Note: the PDK is modified. The flow below ran on ASAP7 with modified .lib files, in which the cells' delays, pin capacitances and power were randomly rescaled. The results are therefore not those of the original ASAP7. The other PDK files (.lef, .gds, wire RC) are unchanged.

[config.mk]
export PLATFORM = asap7
export DESIGN_NAME = req_encoder_4to2
export DESIGN_NICKNAME = d
export VERILOG_FILES = /design/src/rtl/req_encoder_4to2_pkg.sv /design/src/rtl/req_encoder_4to2_prio_enc4.sv /design/src/rtl/req_encoder_4to2.sv
export SDC_FILE = /design/constraint.sdc
export NUM_CORES = 1
export LEC_CHECK = 0
export BC_NLDM_LIB_FILES = /design/modified/asap7sc7p5t_AO_RVT_FF_nldm_211120.lib /design/modified/asap7sc7p5t_INVBUF_RVT_FF_nldm_220122.lib /design/modified/asap7sc7p5t_OA_RVT_FF_nldm_211120.lib /design/modified/asap7sc7p5t_SIMPLE_RVT_FF_nldm_211120.lib /design/modified/asap7sc7p5t_SEQ_RVT_FF_nldm_220123.lib
export BUFFER_PORTS_ARGS = -buffer_cell BUFx2_ASAP7_75t_R
export CAP_MARGIN = 5
export CELL_PAD_IN_SITES_DETAIL_PLACEMENT = 1
export CELL_PAD_IN_SITES_GLOBAL_PLACEMENT = 1
export CORE_AREA = 1.5 1.5 6.2 6.4
export CORNER = BC
export DETAILED_ROUTE_END_ITERATION = 12
export DIE_AREA = 0 0 7.7 7.9
export GPL_TIMING_DRIVEN = 0
export HOLD_SLACK_MARGIN = 6.0
export PLACE_DENSITY_LB_ADDON = 0.2
export REMOVE_ABC_BUFFERS = 1
export SYNTH_ARGS = -nofsm -noshare
export SYNTH_HDL_FRONTEND = slang
export SYNTH_SLANG_ARGS = --single-unit
[constraint.sdc]
# times in ps, capacitances in fF
create_clock -name CLK -period 440 [get_ports CLK]
set_clock_uncertainty 20 [all_clocks]
set_input_delay 22 -clock CLK [delete_from_list [all_inputs] [get_ports CLK]]
set_output_delay 22 -clock CLK [all_outputs]
set_load 1 [all_outputs]
[src/rtl/req_encoder_4to2_pkg.sv]
// Shared types and constants for the request encoder: FSM encoding, default sizes and
// the fixed priority order (highest-numbered line wins).
package req_encoder_4to2_pkg;

  localparam int unsigned NUM_REQ_DEF = 4;
  localparam int unsigned IDX_W_DEF   = 2;

  typedef enum logic {
    IDLE  = 1'b0,
    OFFER = 1'b1
  } state_e;

  // Returns {any_set, index}; scanning upward lets the highest set line overwrite lower ones.
  function automatic logic [2:0] prio4(input logic [3:0] vec);
    logic [1:0] idx;
    logic       any;
    idx = 2'd0;
    any = 1'b0;
    for (int i = 0; i < 4; i++) begin
      if (vec[i]) begin
        idx = 2'(i);
        any = 1'b1;
      end
    end
    return {any, idx};
  endfunction

endpackage

[src/rtl/req_encoder_4to2_prio_enc4.sv]
// Combinational 4-line priority encoder, line 3 highest; zero latency, no flow control.
module req_encoder_4to2_prio_enc4
  import req_encoder_4to2_pkg::*;
(
  input  logic [3:0] vec_i,
  output logic [1:0] idx_o,
  output logic       any_o
);

  logic [2:0] enc;

  assign enc   = prio4(vec_i);
  assign idx_o = enc[1:0];
  assign any_o = enc[2];

endmodule

[src/rtl/req_encoder_4to2.sv]
// Accumulates request pulses into a pending vector and offers the highest pending index.
// REQ->VALID is 2 cycles from idle; an offer is held until ACK, then one IDLE bubble follows.
module req_encoder_4to2
  import req_encoder_4to2_pkg::*;
#(
  parameter int unsigned NUM_REQ = NUM_REQ_DEF,
  parameter int unsigned IDX_W   = IDX_W_DEF
) (
  input  logic               CLK,
  input  logic               RESET_N,
  input  logic [NUM_REQ-1:0] REQ,
  input  logic               CLR,
  input  logic               ACK,
  output logic [IDX_W-1:0]   A,
  output logic               VALID,
  output logic [NUM_REQ-1:0] PEND,
  output logic               OVF
);

  state_e             state_q;
  logic [IDX_W-1:0]   a_q;
  logic               valid_q;
  logic [NUM_REQ-1:0] pend_q;
  logic               ovf_q;

  logic [NUM_REQ-1:0] served;
  logic [NUM_REQ-1:0] pend_d;
  logic               ovf_d;
  logic [IDX_W-1:0]   enc_idx;
  logic               enc_any;

  req_encoder_4to2_prio_enc4 u_prio (
    .vec_i (pend_q),
    .idx_o (enc_idx),
    .any_o (enc_any)
  );

  // A same-cycle request on the line being served is a fresh request, not an overflow.
  always_comb begin
    served = '0;
    if (valid_q && ACK) begin
      served[a_q] = 1'b1;
    end
    pend_d = (pend_q & ~served) | REQ;
    ovf_d  = ovf_q | (|(REQ & pend_q & ~served));
  end

  always_ff @(posedge CLK or negedge RESET_N) begin
    if (!RESET_N) begin
      state_q <= IDLE;
      a_q     <= '0;
      valid_q <= 1'b0;
      pend_q  <= '0;
      ovf_q   <= 1'b0;
    end else if (CLR) begin
      state_q <= IDLE;
      a_q     <= '0;
      valid_q <= 1'b0;
      pend_q  <= '0;
      ovf_q   <= 1'b0;
    end else begin
      pend_q <= pend_d;
      ovf_q  <= ovf_d;
      case (state_q)
        IDLE: begin
          if (enc_any) begin
            a_q     <= enc_idx;
            valid_q <= 1'b1;
            state_q <= OFFER;
          end
        end
        OFFER: begin
          if (ACK) begin
            valid_q <= 1'b0;
            state_q <= IDLE;
          end
        end
      endcase
    end
  end

  assign A     = a_q;
  assign VALID = valid_q;
  assign PEND  = pend_q;
  assign OVF   = ovf_q;

endmodule

[asap7_excerpts/config.mk]
# Excerpt of asap7/config.mk
# The design's config.mk overrides what is set with ?=.
export DONT_USE_CELLS          = *x1p*_ASAP7* *xp*_ASAP7*
export DONT_USE_CELLS          += SDF* ICG*
export IO_PLACER_H             ?= M4
export IO_PLACER_V             ?= M5
export PLACE_DENSITY ?= 0.60
export MIN_ROUTING_LAYER       ?= M2
export MIN_CLK_ROUTING_LAYER   ?= M4
export MAX_ROUTING_LAYER       ?= M7
[asap7_excerpts/tech.lef]
# Excerpt of asap7/lef/asap7_tech_1x_201209.lef
LAYER M1
  TYPE ROUTING ;
  DIRECTION VERTICAL ;
  PITCH 0.036 ;
  WIDTH 0.018 ;
END M1
LAYER M2
  TYPE ROUTING ;
  DIRECTION HORIZONTAL ;
  WIDTH 0.018 ;
  PITCH 0.045 0.036 ;
END M2
LAYER M3
  TYPE ROUTING ;
  DIRECTION VERTICAL ;
  PITCH 0.036 ;
  WIDTH 0.018 ;
END M3
LAYER M4
  TYPE ROUTING ;
  DIRECTION HORIZONTAL ;
  PITCH 0.048 ;
  WIDTH 0.024 ;
END M4
LAYER M5
  TYPE ROUTING ;
  DIRECTION VERTICAL ;
  PITCH 0.048 ;
  WIDTH 0.024 ;
END M5
LAYER M6
  TYPE ROUTING ;
  DIRECTION HORIZONTAL ;
  PITCH 0.064 ;
  WIDTH 0.032 ;
END M6
LAYER M7
  TYPE ROUTING ;
  DIRECTION VERTICAL ;
  PITCH 0.064 ;
  WIDTH 0.032 ;
  TYPE ROUTING ;
  DIRECTION VERTICAL ;
END M7
# Excerpt of asap7/lef/asap7sc7p5t_28_R_1x_220121a.lef
SITE asap7sc7p5t
  CLASS CORE ;
  SIZE 0.054 BY 0.270 ;
END asap7sc7p5t
[asap7_excerpts/setRC.tcl]
# Excerpt of asap7/setRC.tcl
# Resistance in kohm and capacitance in fF, per um of wire. Final timing uses extracted values instead.
set_layer_rc -layer M2 -resistance 4.62311E-02 -capacitance 1.84542E-01
set_layer_rc -layer M3 -resistance 3.63251E-02 -capacitance 1.53955E-01
set_layer_rc -layer M4 -resistance 2.03083E-02 -capacitance 1.89434E-01
set_layer_rc -layer M5 -resistance 1.93005E-02 -capacitance 1.71593E-01
set_layer_rc -layer M6 -resistance 1.18619E-02 -capacitance 1.76146E-01
set_layer_rc -layer M7 -resistance 1.25311E-02 -capacitance 1.47030E-01
set_wire_rc -signal -resistance 3.23151E-02 -capacitance 1.73323E-01
set_wire_rc -clock -resistance 5.13971E-02 -capacitance 1.44549E-01
[asap7_excerpts/modified/cells.lib]
/* modified .lib: these are not the original PDK's values */
/* An excerpt, not the whole library; the values are the modified ones that the flow read. It holds,
   for a selection of cell families, the type with the most instances after synthesis (run 1). It
   also covers part of the worst setup path after synthesis (run 1). Some of that path's arcs have
   their delay table, with only the index points near the path's slews and loads. Where several
   tables fit an arc's edges, the slowest sets its delay; tables that set no delay on this path are
   left out. The other tables are samples, cut to their first index points. Units and nominal
   conditions, the same in each file, are given once. Everything else is left out. */
/* /design/modified/asap7sc7p5t_AO_RVT_FF_nldm_211120.lib (modified) */
library (asap7sc7p5t_AO_RVT_FF_nldm_211120) {
  delay_model : table_lookup;
  capacitive_load_unit (1,ff);
  leakage_power_unit : "1pW";
  time_unit : "1ps";
  voltage_unit : "1V";
  nom_voltage : 0.77;
  lu_table_template (delay_template_7x7_x1) {
    variable_1 : input_net_transition;
    variable_2 : total_output_net_capacitance;
  }
  power_lut_template (power_template_7x7_x1) {
    variable_1 : input_transition_time;
    variable_2 : total_output_net_capacitance;
  }
  cell (AO21x1_ASAP7_75t_R) {
    area : 0.08748;
    leakage_power () {
      value : 70.533;
    }
    pin (Y) {
      direction : output;
      function : "(A1 * A2) + (B)";
      internal_power () {
        related_pin : "B";
        when : "(!A1 * !A2)";
        rise_power (power_template_7x7_x1) {
          index_1 ("5, 10");
          index_2 ("0.72, 1.44, 2.88");
          values ( \
            "0.0921766, 0.096513, 0.100274", \
            "0.0877507, 0.091319, 0.0952114" \
          );
        }
      }
    }
    pin (A1) {
      direction : input;
      capacitance : 0.75021;
      rise_capacitance : 0.75021;
      fall_capacitance : 0.740032;
    }
    pin (A2) {
      direction : input;
      capacitance : 0.767349;
      rise_capacitance : 0.767349;
      fall_capacitance : 0.767141;
    }
    pin (B) {
      direction : input;
      capacitance : 0.7677;
      rise_capacitance : 0.75845;
      fall_capacitance : 0.7677;
    }
  }
  cell (AOI21x1_ASAP7_75t_R) {
    area : 0.11664;
    pin (Y) {
      direction : output;
      function : "(!A1 * !B) + (!A2 * !B)";
      timing () {
        related_pin : "A1";
        timing_sense : negative_unate;
        timing_type : combinational;
        cell_fall (delay_template_7x7_x1) {
          index_1 ("10, 20");
          index_2 ("0.36, 0.72");
          values ( \
            "5.41898, 6.15218", \
            "6.75403, 7.67631" \
          );
        }
      }
    }
    pin (A1) {
      direction : input;
      capacitance : 1.50015;
      rise_capacitance : 1.48017;
      fall_capacitance : 1.50015;
    }
    pin (A2) {
      direction : input;
      capacitance : 1.31862;
      rise_capacitance : 1.3175;
      fall_capacitance : 1.31862;
    }
    pin (B) {
      direction : input;
      capacitance : 1.50236;
      rise_capacitance : 1.50236;
      fall_capacitance : 1.49935;
    }
  }
}
/* /design/modified/asap7sc7p5t_INVBUF_RVT_FF_nldm_220122.lib (modified) */
library (asap7sc7p5t_INVBUF_RVT_FF_nldm_211120) {
  lu_table_template (delay_template_7x7_x1) {
    variable_1 : input_net_transition;
    variable_2 : total_output_net_capacitance;
  }
  cell (INVx1_ASAP7_75t_R) {
    area : 0.04374;
    leakage_power () {
      value : 19.8959;
    }
    pin (Y) {
      direction : output;
      function : "!A";
    }
    pin (A) {
      direction : input;
      capacitance : 0.786273;
      rise_capacitance : 0.78623;
      fall_capacitance : 0.786273;
    }
  }
  cell (INVx4_ASAP7_75t_R) {
    area : 0.08748;
    pin (Y) {
      direction : output;
      function : "!A";
      timing () {
        related_pin : "A";
        timing_sense : negative_unate;
        timing_type : combinational;
        cell_rise (delay_template_7x7_x1) {
          index_1 ("20, 40, 80");
          index_2 ("2.88, 5.76");
          values ( \
            "9.95691, 13.5174", \
            "13.195, 17.8988", \
            "17.6853, 24.1094" \
          );
        }
      }
    }
    pin (A) {
      direction : input;
      capacitance : 2.9823;
      rise_capacitance : 2.9823;
      fall_capacitance : 2.97805;
    }
  }
}
/* /design/modified/asap7sc7p5t_OA_RVT_FF_nldm_211120.lib (modified) */
library (asap7sc7p5t_OA_RVT_FF_nldm_211120) {
  lu_table_template (delay_template_7x7_x1) {
    variable_1 : input_net_transition;
    variable_2 : total_output_net_capacitance;
  }
  power_lut_template (power_template_7x7_x1) {
    variable_1 : input_transition_time;
    variable_2 : total_output_net_capacitance;
  }
  cell (OA21x2_ASAP7_75t_R) {
    area : 0.10206;
    leakage_power () {
      value : 73.4037;
    }
    pin (Y) {
      direction : output;
      function : "(A1 * B) + (A2 * B)";
      internal_power () {
        related_pin : "B";
        when : "(!A1 * A2)";
        rise_power (power_template_7x7_x1) {
          index_1 ("5, 10");
          index_2 ("1.44, 2.88");
          values ( \
            "0.143715, 0.150366", \
            "0.13981, 0.146019" \
          );
        }
      }
    }
    pin (A1) {
      direction : input;
      capacitance : 0.507053;
      rise_capacitance : 0.500298;
      fall_capacitance : 0.507053;
    }
    pin (A2) {
      direction : input;
      capacitance : 0.531762;
      rise_capacitance : 0.531762;
      fall_capacitance : 0.531705;
    }
    pin (B) {
      direction : input;
      capacitance : 0.521783;
      rise_capacitance : 0.521783;
      fall_capacitance : 0.515987;
    }
  }
  cell (OA222x2_ASAP7_75t_R) {
    area : 0.17496;
    pin (Y) {
      direction : output;
      function : "(A1 * B1 * C1) + (A1 * B1 * C2) + (A1 * B2 * C1) + (A1 * B2 * C2) + (A2 * B1 * C1) + (A2 * B1 * C2) + (A2 * B2 * C1) + (A2 * B2 * C2)";
      timing () {
        related_pin : "C2";
        timing_sense : positive_unate;
        timing_type : combinational;
        when : "(!A1 * A2 * !B1 * B2 * !C1)";
        cell_rise (delay_template_7x7_x1) {
          index_1 ("10, 20");
          index_2 ("1.44, 2.88");
          values ( \
            "36.4909, 40.658", \
            "38.4402, 42.599" \
          );
        }
      }
    }
    pin (A1) {
      direction : input;
      capacitance : 0.535335;
      rise_capacitance : 0.535175;
      fall_capacitance : 0.535335;
    }
    pin (A2) {
      direction : input;
      capacitance : 0.499676;
      rise_capacitance : 0.493216;
      fall_capacitance : 0.499676;
    }
    pin (B1) {
      direction : input;
      capacitance : 0.498665;
      rise_capacitance : 0.498665;
      fall_capacitance : 0.493037;
    }
    pin (B2) {
      direction : input;
      capacitance : 0.461316;
      rise_capacitance : 0.460206;
      fall_capacitance : 0.461316;
    }
    pin (C1) {
      direction : input;
      capacitance : 0.501543;
      rise_capacitance : 0.501543;
      fall_capacitance : 0.495661;
    }
    pin (C2) {
      direction : input;
      capacitance : 0.474164;
      rise_capacitance : 0.473327;
      fall_capacitance : 0.474164;
    }
  }
}
/* /design/modified/asap7sc7p5t_SIMPLE_RVT_FF_nldm_211120.lib (modified) */
library (asap7sc7p5t_SIMPLE_RVT_FF_nldm_250407) {
  lu_table_template (delay_template_7x7) {
    variable_1 : input_net_transition;
    variable_2 : total_output_net_capacitance;
  }
  cell (AND2x2_ASAP7_75t_R) {
    area : 0.08748;
    cell_leakage_power : 71.2838;
    leakage_power () {
      value : 71.2838;
    }
    pin (Y) {
      direction : output;
      function : "(A * B)";
    }
    pin (A) {
      direction : input;
      capacitance : 0.554216;
      rise_capacitance : 0.554216;
      fall_capacitance : 0.543151;
    }
    pin (B) {
      direction : input;
      capacitance : 0.565471;
      rise_capacitance : 0.564616;
      fall_capacitance : 0.565471;
    }
  }
  cell (AND4x1_ASAP7_75t_R) {
    area : 0.10206;
    pin (Y) {
      direction : output;
      function : "(A * B * C * D)";
      timing () {
        related_pin : "D";
        timing_sense : positive_unate;
        timing_type : combinational;
        cell_rise (delay_template_7x7) {
          index_1 ("10, 20");
          index_2 ("0.72, 1.44");
          values ( \
            "15.4963, 17.5154", \
            "16.2244, 18.2432" \
          );
        }
      }
    }
    pin (A) {
      direction : input;
      capacitance : 0.644438;
      rise_capacitance : 0.64326;
      fall_capacitance : 0.644438;
    }
    pin (B) {
      direction : input;
      capacitance : 0.601582;
      rise_capacitance : 0.601582;
      fall_capacitance : 0.59125;
    }
    pin (C) {
      direction : input;
      capacitance : 0.599869;
      rise_capacitance : 0.599869;
      fall_capacitance : 0.588619;
    }
    pin (D) {
      direction : input;
      capacitance : 0.617455;
      rise_capacitance : 0.617455;
      fall_capacitance : 0.605491;
    }
  }
  cell (NAND2x1_ASAP7_75t_R) {
    area : 0.08748;
    cell_leakage_power : 47.4648;
    leakage_power () {
      value : 47.4648;
    }
    pin (Y) {
      direction : output;
      function : "(!A) + (!B)";
      timing () {
        related_pin : "A";
        timing_sense : negative_unate;
        timing_type : combinational;
        cell_rise (delay_template_7x7) {
          index_1 ("5, 10, 20");
          index_2 ("0.72, 1.44, 2.88");
          values ( \
            "6.66925, 8.39119, 11.7384", \
            "8.07882, 9.81105, 13.181", \
            "10.5731, 12.6342, 16.137" \
          );
        }
      }
    }
    pin (A) {
      direction : input;
      capacitance : 0.981872;
      rise_capacitance : 0.981872;
      fall_capacitance : 0.951232;
    }
    pin (B) {
      direction : input;
      capacitance : 0.9833;
      rise_capacitance : 0.981835;
      fall_capacitance : 0.9833;
    }
  }
  cell (NOR2x1_ASAP7_75t_R) {
    area : 0.08748;
    cell_leakage_power : 36.2396;
    leakage_power () {
      value : 36.2396;
    }
    pin (Y) {
      direction : output;
      function : "(!A * !B)";
      timing () {
        related_pin : "A";
        timing_sense : negative_unate;
        timing_type : combinational;
        cell_rise (delay_template_7x7) {
          index_1 ("5, 10");
          index_2 ("0.72, 1.44, 2.88");
          values ( \
            "6.6585, 8.51233, 12.1382", \
            "7.85451, 9.76751, 13.4115" \
          );
        }
      }
    }
    pin (A) {
      direction : input;
      capacitance : 0.849763;
      rise_capacitance : 0.821145;
      fall_capacitance : 0.849763;
    }
    pin (B) {
      direction : input;
      capacitance : 0.861268;
      rise_capacitance : 0.861268;
      fall_capacitance : 0.859739;
    }
  }
  cell (OR4x2_ASAP7_75t_R) {
    area : 0.11664;
    cell_leakage_power : 49.7319;
    leakage_power () {
      value : 49.7319;
    }
    pin (Y) {
      direction : output;
      function : "(A) + (B) + (C) + (D)";
      timing () {
        related_pin : "A";
        timing_sense : positive_unate;
        timing_type : combinational;
        cell_rise (delay_template_7x7) {
          index_1 ("5, 10, 20");
          index_2 ("1.44, 2.88, 5.76");
          values ( \
            "13.8446, 16.501, 21.294", \
            "15.7019, 18.3575, 23.1625", \
            "18.6859, 21.3759, 26.2074" \
          );
        }
      }
    }
    pin (A) {
      direction : input;
      capacitance : 0.56498;
      rise_capacitance : 0.56498;
      fall_capacitance : 0.563992;
    }
    pin (B) {
      direction : input;
      capacitance : 0.528014;
      rise_capacitance : 0.517955;
      fall_capacitance : 0.528014;
    }
    pin (C) {
      direction : input;
      capacitance : 0.526047;
      rise_capacitance : 0.515559;
      fall_capacitance : 0.526047;
    }
    pin (D) {
      direction : input;
      capacitance : 0.541555;
      rise_capacitance : 0.529771;
      fall_capacitance : 0.541555;
    }
  }
  cell (TIEHIx1_ASAP7_75t_R) {
    area : 0.04374;
    cell_leakage_power : 0.596744;
    leakage_power () {
      value : 0.596744;
    }
    pin (H) {
      direction : output;
      function : "1";
    }
  }
}
/* /design/modified/asap7sc7p5t_SEQ_RVT_FF_nldm_220123.lib (modified) */
library (asap7sc7p5t_SEQ_RVT_FF_nldm_220123) {
  lu_table_template (delay_template_7x7) {
    variable_1 : input_net_transition;
    variable_2 : total_output_net_capacitance;
  }
  power_lut_template (passive_power_template_7x1) {
    variable_1 : input_transition_time;
  }
  cell (DFFASRHQNx1_ASAP7_75t_R) {
    area : 0.37908;
    leakage_power () {
      value : 179.231;
    }
    pin (QN) {
      direction : output;
      function : "IQN";
      timing () {
        related_pin : "CLK";
        timing_sense : non_unate;
        timing_type : rising_edge;
        cell_fall (delay_template_7x7) {
          index_1 ("5, 10");
          index_2 ("2.88, 5.76, 11.52");
          values ( \
            "45.3539, 54.6982, 69.7679", \
            "46.8457, 56.1872, 71.2563" \
          );
        }
      }
    }
    pin (CLK) {
      direction : input;
      capacitance : 0.56353;
      rise_capacitance : 0.56353;
      fall_capacitance : 0.563313;
      internal_power () {
        when : "(!D * !RESETN * !SETN * !QN)";
        rise_power (passive_power_template_7x1) {
          index_1 ("5, 10, 20");
          values ( \
            "0.2676, 0.263728, 0.259978" \
          );
        }
      }
    }
    pin (D) {
      direction : input;
      capacitance : 0.69824;
      rise_capacitance : 0.69824;
      fall_capacitance : 0.694972;
    }
    pin (RESETN) {
      direction : input;
      capacitance : 0.899258;
      rise_capacitance : 0.899258;
      fall_capacitance : 0.896339;
    }
    pin (SETN) {
      direction : input;
      capacitance : 1.3042;
      rise_capacitance : 1.30156;
      fall_capacitance : 1.3042;
    }
    ff (IQN,IQNN) {
      clear : "!SETN";
      clocked_on : "CLK";
      next_state : "!D";
      preset : "!RESETN";
    }
  }
}
Results with the modified .lib:
# Use of the excerpt's cells after synthesis (run 1)
# cell count area_um2
set synth_cell_usage {}
lappend synth_cell_usage {DFFASRHQNx1 9 3.412}
lappend synth_cell_usage {INVx1 6 0.262}
lappend synth_cell_usage {OA21x2 4 0.408}
lappend synth_cell_usage {AO21x1 4 0.350}
lappend synth_cell_usage {NAND2x1 4 0.350}
lappend synth_cell_usage {AND2x2 3 0.262}
lappend synth_cell_usage {NOR2x1 3 0.262}
lappend synth_cell_usage {AOI21x1 2 0.233}
lappend synth_cell_usage {AND4x1 2 0.204}
lappend synth_cell_usage {OA222x2 1 0.175}
lappend synth_cell_usage {OR4x2 1 0.117}
lappend synth_cell_usage {INVx4 1 0.087}
lappend synth_cell_usage {TIEHIx1 1 0.044}
lappend synth_cell_usage {{other types (7)} 11 1.079}
lappend synth_cell_usage {{all cells} 52 7.246}

# Slew, load and delay along the worst setup path after synthesis (run 1)
# Ideal clock, no wire load.
dict set report synth_launch {
  path_kind {register to register}
  launch_clock_arrival_ps 0.0
}
# cell pins edges input_slew_ps fanout output_load_fF arc_delay_ps t_out_ps
set synth_path_arcs {}
lappend synth_path_arcs {DFFASRHQNx1 {CLK to QN} {rise to fall} 0.0 5 5.71 53.0 53.0}
lappend synth_path_arcs {INVx4 {A to Y} {fall to rise} 39.0 2 1.62 11.0 64.0}
lappend synth_path_arcs {AND4x1 {D to Y} {rise to rise} 13.0 2 1.33 17.4 81.5}
lappend synth_path_arcs {OA222x2 {C2 to Y} {rise to rise} 10.2 1 1.48 36.7 118.1}
lappend synth_path_arcs {AOI21x1 {A1 to Y} {rise to fall} 15.3 1 0.69 6.9 125.0}
dict set report synth_capture {
  arrival_time_ps 125.0
  t_required_ps 414.5
  slack_ps 289.4
}

Results with the modified .lib:
==> flow_summary.json, run 1 <==
{
  "status": "finished, final reports clean",
  "cts_tree": "done",
  "critPathKind": "reg -> reg",
  "ys.flop_type": "DFFASRHQNx1",
  "cts-root-buf": "BUFx2",
  "ant_nets": 0,
  "drc": 0,
  "ys_async_sr_fraction_pct": 100.0,
  "hp-start": "ACK",
  "crit_path_start": "A[0]",
  "synth-seq-cells": 9,
  "hold_viol": 0,
  "global_route.overflow_total": 0,
  "p_leak_uw": 0.003640,
  "initialDrtViolationCount": 2,
  "slew_headroom_pct": 85.01,
  "rows": 17,
  "fp.dieW_um": 7.700,
  "setup_viol": 0,
  "worstPathArrival_ps": 183,
  "syn2layout_area_growth_pct": 54.13,
  "yosys_warnings": 1,
  "drive_gt1_share_pct": 54.74,
  "clockBufferDepth": 2,
  "ir_drop_v": 0.002077,
  "dp_hpwl_um": 134.7,
  "grt_max_degree": 10,
  "fin_util_pct": 52.39,
  "wire_per_inst_um": 1.395,
  "clock.fmax_mhz": 5764,
  "syn_area_um2": 7.246,
  "clock-sinks": 9,
  "grt_setup_unrepaired": "false",
  "end_kind": "flop",
  "vias": 621,
  "cts_max_level": 1,
  "place_ws_ps": 283.5,
  "initial_core_util_pct": 33.99,
  "grt_pass1_wl_um": 290,
  "drv_slew": 0,
  "gp_congestion": 0.4881,
  "synth_top_area_share_pct": 47.08,
  "worst_slew_pin_slew_ps": 47.98,
  "drv_cap": 0,
  "post_synth_num_cell_types": 20,
  "fill_cells": 172,
  "critPathLaunchType": "flop",
  "power_density_mw_per_mm2": 6973,
  "cp_max_fo": 5,
  "io_pins": 16,
  "fin_crit_sh_pct": 39.43,
  "ys_top_cells_by_count": "9 x DFFASRHQNx1, 6 x INVx1, 4 x AO21x1, 4 x NAND2x1, 4 x OA21x2",
  "via_per_inst": 4.814,
  "synthTopCellsByArea": "DFFASRHQNx1 47%, OA21x2 5.6%, AO21x1 4.8%",
  "synth_most_common_cell": "DFFASRHQNx1",
  "io_buffers": 15,
  "tritoncts.num_buffers": 3,
  "setup_slack_ps": 266.5,
  "fin_nets": 104,
  "cp.required_ps": 450,
  "dr.pass1.iters": 2,
  "synth_area_leader_cell": "DFFASRHQNx1",
  "clk_pin_slew_ps": 16,
  "r2r_cells": 5,
  "yosysSeqAreaShare_pct": 47.08,
  "setup-tns-final_ps": 0,
  "rr_startpoint": "A[0]",
  "wl_um": 180,
  "cts_resized": 0,
  "clkLatencyLatePin_ps": 33,
  "grtUsageTotal_pct": 3.924,
  "core_area_um2": 21.32,
  "die_h_um": 7.900,
  "die-area_um2": 60.83,
  "syn_area_per_cell_um2": 0.1393,
  "num_antenna_cells": 0,
  "fin_crit_ps": 173.5,
  "syn_inst": 52,
  "hold_class": "in -> reg",
  "grt_pass1_vias": 677,
  "hold_depth": 4
}
logic make-up after synthesis:
logic type	count (synthesis)	synth area share [%]
and+or+nand+nor	16	20.93
AOI/OAI and AO/OA	15	22.94
buffers and inverters	11	8.451
DFF	9	47.08
other	1	0.6036
stage by stage:
stage	power [uW]	hold WS, ps	instance area, um2	std cells
final	77.88	9.294	11.17	129
after global routing	81.28	9.517	11.17	129
after CTS	78.77	8.234	11.17	129
after detailed placement	46.99	8.422	9.681	109
after global placement	46.74	8.417	9.681	109
after floorplan	38.82	-14.40	7.596	60
cells in the final DEF, fill, tap and decap left out, drive strengths merged:
master / Yosys / routed
AND2: 3 / 3
AND4: 4 / 4
AO21: 4 / 4
AOI21: 2 / 2
BUF: 0 / 35
DFFASRHQN: 9 / 9
INV: 11 / 11
NAND2: 4 / 4
NOR2: 3 / 3
OA21: 4 / 4
OA211: 1 / 1
OA222: 1 / 1
OAI21: 2 / 2
OAI22: 1 / 1
OR3: 1 / 1
OR4: 1 / 1
TIEHI: 1 / 9
routing by layer:
| metal | global-route usage, % | wire, um | vias up |
|---|---|---|---|
| M6 | 0 | 0 | 0 |
| M4 | 1.433 | 9 | 8 |
| M7 | 0 | 0 | - |
| M3 | 8.912 | 92 | 24 |
| M5 | 1.508 | 5 | 0 |
| M1 | - | - | 251 |
| M2 | 7.052 | 71 | 338 |
worst max-delay path, stage by stage (launching register included):
cell         delay [ps]
DFFASRHQNx1          59
INVx4                11
AND4x1               18
OA222x2              38
AOI21x1               7
BUFx2                15
flip-flops by register name, indices dropped and copies added, names as in the netlist:
register,count
A,2
VALID,1
state_q,1
PEND,4
OVF,1
cell type report:
| cell class | count | area (um2) | share of cell area (%) |
|---|---|---|---|
| Timing Repair Buffer | 31 | 2.260 | 20.23 |
| Sequential cell | 9 | 3.412 | 30.55 |
| Tap cell | 34 | 0.9914 | 8.877 |
| Tie cell | 9 | 0.3937 | 3.525 |
| Clock buffer | 4 | 0.3208 | 2.872 |
| Inverter | 11 | 0.6124 | 5.483 |
| Multi-Input combinational cell | 31 | 3.178 | 28.46 |
repair_timing:
action	4_1_cts	5_1_grt
endpoints found under the hold margin	17	0
setup buffers	0	0
hold buffers	16	0
report_power, final:
part	switching (uW)	total (uW)	internal (uW)
clock network	11.4	27.9	16.5
registers	4.60	26.4	21.8
logic	11.7	23.6	11.9
worst paths after layout:
| path | endpoint | slack, ps |
|---|---|---|
| min in group asynchronous | PEND[1] | 11 |
| setup reg to reg | OVF | 267 |
| hold / removal | state_q | 9 |
| setup / recovery | OVF | 267 |
| max in group asynchronous | A[0] | 378 |
| hold reg to reg | A[1] | 29 |
(Power assumes the default switching activity.)
==> inputs of run 2 (changes only) <==
==> constraint.sdc (replaced) <==
# times in ps, capacitances in fF
create_clock -name CLK -period 170 [get_ports CLK]
set_clock_uncertainty 20 [all_clocks]
set_input_delay 8.5 -clock CLK [delete_from_list [all_inputs] [get_ports CLK]]
set_output_delay 8.5 -clock CLK [all_outputs]
set_load 1 [all_outputs]
Results with the modified .lib:
==> flow_summary.json, run 2 (synthesis gave the netlist of run 1 again) <==
{
  "status": "finished, final reports clean",
  "cts_setup_buffers": 0,
  "hold-path-endpoint": "state_q",
  "hold_depth": 5,
  "hold_viol": 0,
  "setup_viol": 0,
  "largest_reg_flops": 4,
  "dp_hpwl_um": 134.7,
  "rows": 17,
  "via_per_inst": 4.830,
  "io_buffers": 15,
  "p_switching_uw": 73.88,
  "core_area_um2": 21.32,
  "cts-root-buf": "BUFx2",
  "rr_startpoint": "A[0]",
  "hp-start": "ACK",
  "power_frac_comb_pct": 31.3,
  "worstPathArrival_ps": 171,
  "cts_max_level": 1,
  "grt_max_degree": 10,
  "clkPwrFrac_pct": 35.5,
  "clk_pin_slew_ps": 16,
  "clock-sinks": 9,
  "clockBufferDepth": 2,
  "vias": 652,
  "worst_slew_pin_slew_ps": 48.55,
  "tritoncts.num_buffers": 3,
  "critPathKind": "reg -> reg",
  "p_int_uw": 132.4,
  "layout_common_cells": "40 x BUFx2, 9 x DFFASRHQNx1, 9 x TIEHIx1",
  "die_h_um": 7.900,
  "drc": 0,
  "fin_crit_ps": 160.6,
  "hold_ws_ps": 8.873,
  "r2r_cells": 5,
  "wire_per_inst_um": 1.400,
  "gp_congestion": 0.4881,
  "fin_crit_sh_pct": 94.45,
  "grt_pass1_vias": 679,
  "ant_nets": 0,
  "power_frac_seq_pct": 33.2,
  "p_leak_uw": 0.003819,
  "fill_cells": 177,
  "global_route.overflow_total": 0,
  "dr.pass1.iters": 2,
  "grtUsageTotal_pct": 4.151,
  "syn2layout_area_growth_pct": 60.17,
  "clkLatencyLatePin_ps": 33,
  "hold_class": "in -> reg",
  "power_density_mw_per_mm2": 17780,
  "num_antenna_cells": 0,
  "cp.required_ps": 180,
  "initial_core_util_pct": 33.99,
  "die-area_um2": 60.83,
  "multi_input_area_um2": 3.178,
  "grt_pass1_wl_um": 302,
  "clock.fmax_mhz": 6228,
  "critPathLaunchType": "flop",
  "setup-tns-final_ps": 0,
  "initialDrtViolationCount": 9,
  "wl_um": 189,
  "cp_max_fo": 5,
  "fp.dieW_um": 7.700,
  "grt_setup_unrepaired": "false",
  "regArea_um2": 3.412,
  "timing.rr.end": "PEND[1]",
  "io_pins": 16,
  "drv_cap": 0,
  "final_common_cell": "BUFx2",
  "drive_gt1_share_pct": 57.43,
  "end_kind": "flop",
  "p_sw_share_pct": 35.81,
  "fin_nets": 110,
  "cts_tree": "done",
  "ir_drop_v": 0.005455,
  "slew_headroom_pct": 84.83,
  "r2r_setup_slack_ps": 9,
  "drv_slew": 0
}
## run 2: worst max path at each step
| stage | startpoint | end | slack [ps] | cells after the start |
|---|---|---|---|---|
| floorplan | A[0] | OVF | 19 | 4 |
| global placement | A[0] | OVF | 14 | 4 |
| detailed placement | A[0] | OVF | 13 | 4 |
| CTS | A[0] | PEND[1] | 11 | 5 |
| global route | A[0] | PEND[1] | 4 | 5 |
| finish | A[0] | PEND[1] | 9 | 5 |
## run 2: area by class of cell
type,count,share of cell area [%]
flip-flops and latches,9,29.40
multi-input cells,31,27.39
repair buffers,37,23.24
well taps,34,8.543
inverters,11,5.276
tie cells,9,3.392
clock buffers,4,2.764
## run 2: routing by layer
layer,wire length (um),up-vias,global-route usage [%]
M4,12,8,1.297
M1,-,263,-
M5,6,0,1.723
M7,0,-,0
M2,70,345,7.285
M3,99,36,9.655
M6,0,0,0
## run 2: worst max-delay path, cell delays in order (launching register included)
cell and delay [ps]:
DFFASRHQNx1 60, INVx4 11, AND4x1 19, NOR2x1 7, OA21x2 24, BUFx2 16
## run 2: metrics by stage
stage | total power [uW] | instances | setup slack [ps] | cell area (um2) | util (%)
after floorplan | 100.5 | 60 | 19.45 | 7.596 | -
after global placement | 121.0 | 109 | 13.95 | 9.681 | 45.42
after detailed placement | 121.6 | 109 | 13.49 | 9.681 | 45.42
after CTS | 207.2 | 135 | 10.67 | 11.61 | 54.45
after global routing | 214.1 | 135 | 3.708 | 11.61 | 54.45
final | 206.3 | 135 | 9.441 | 11.61 | 54.45
## run 2: repair_timing
item / 4_1_cts / 5_1_grt
resized for setup: 0 / 0
hold endpoints to repair: 18 / 0
hold buffers: 22 / 0
## run 2: power by group through the flow
stage | Combinational, uW | Sequential [uW] | Clock, uW
floorplan | 32.1 | 68.3 | 0
global placement | 51.4 | 69.6 | 0
detailed placement | 51.8 | 69.8 | 0
CTS | 64.5 | 68.5 | 74.2
global route | 68.3 | 69.2 | 76.6
finish | 64.6 | 68.5 | 73.2
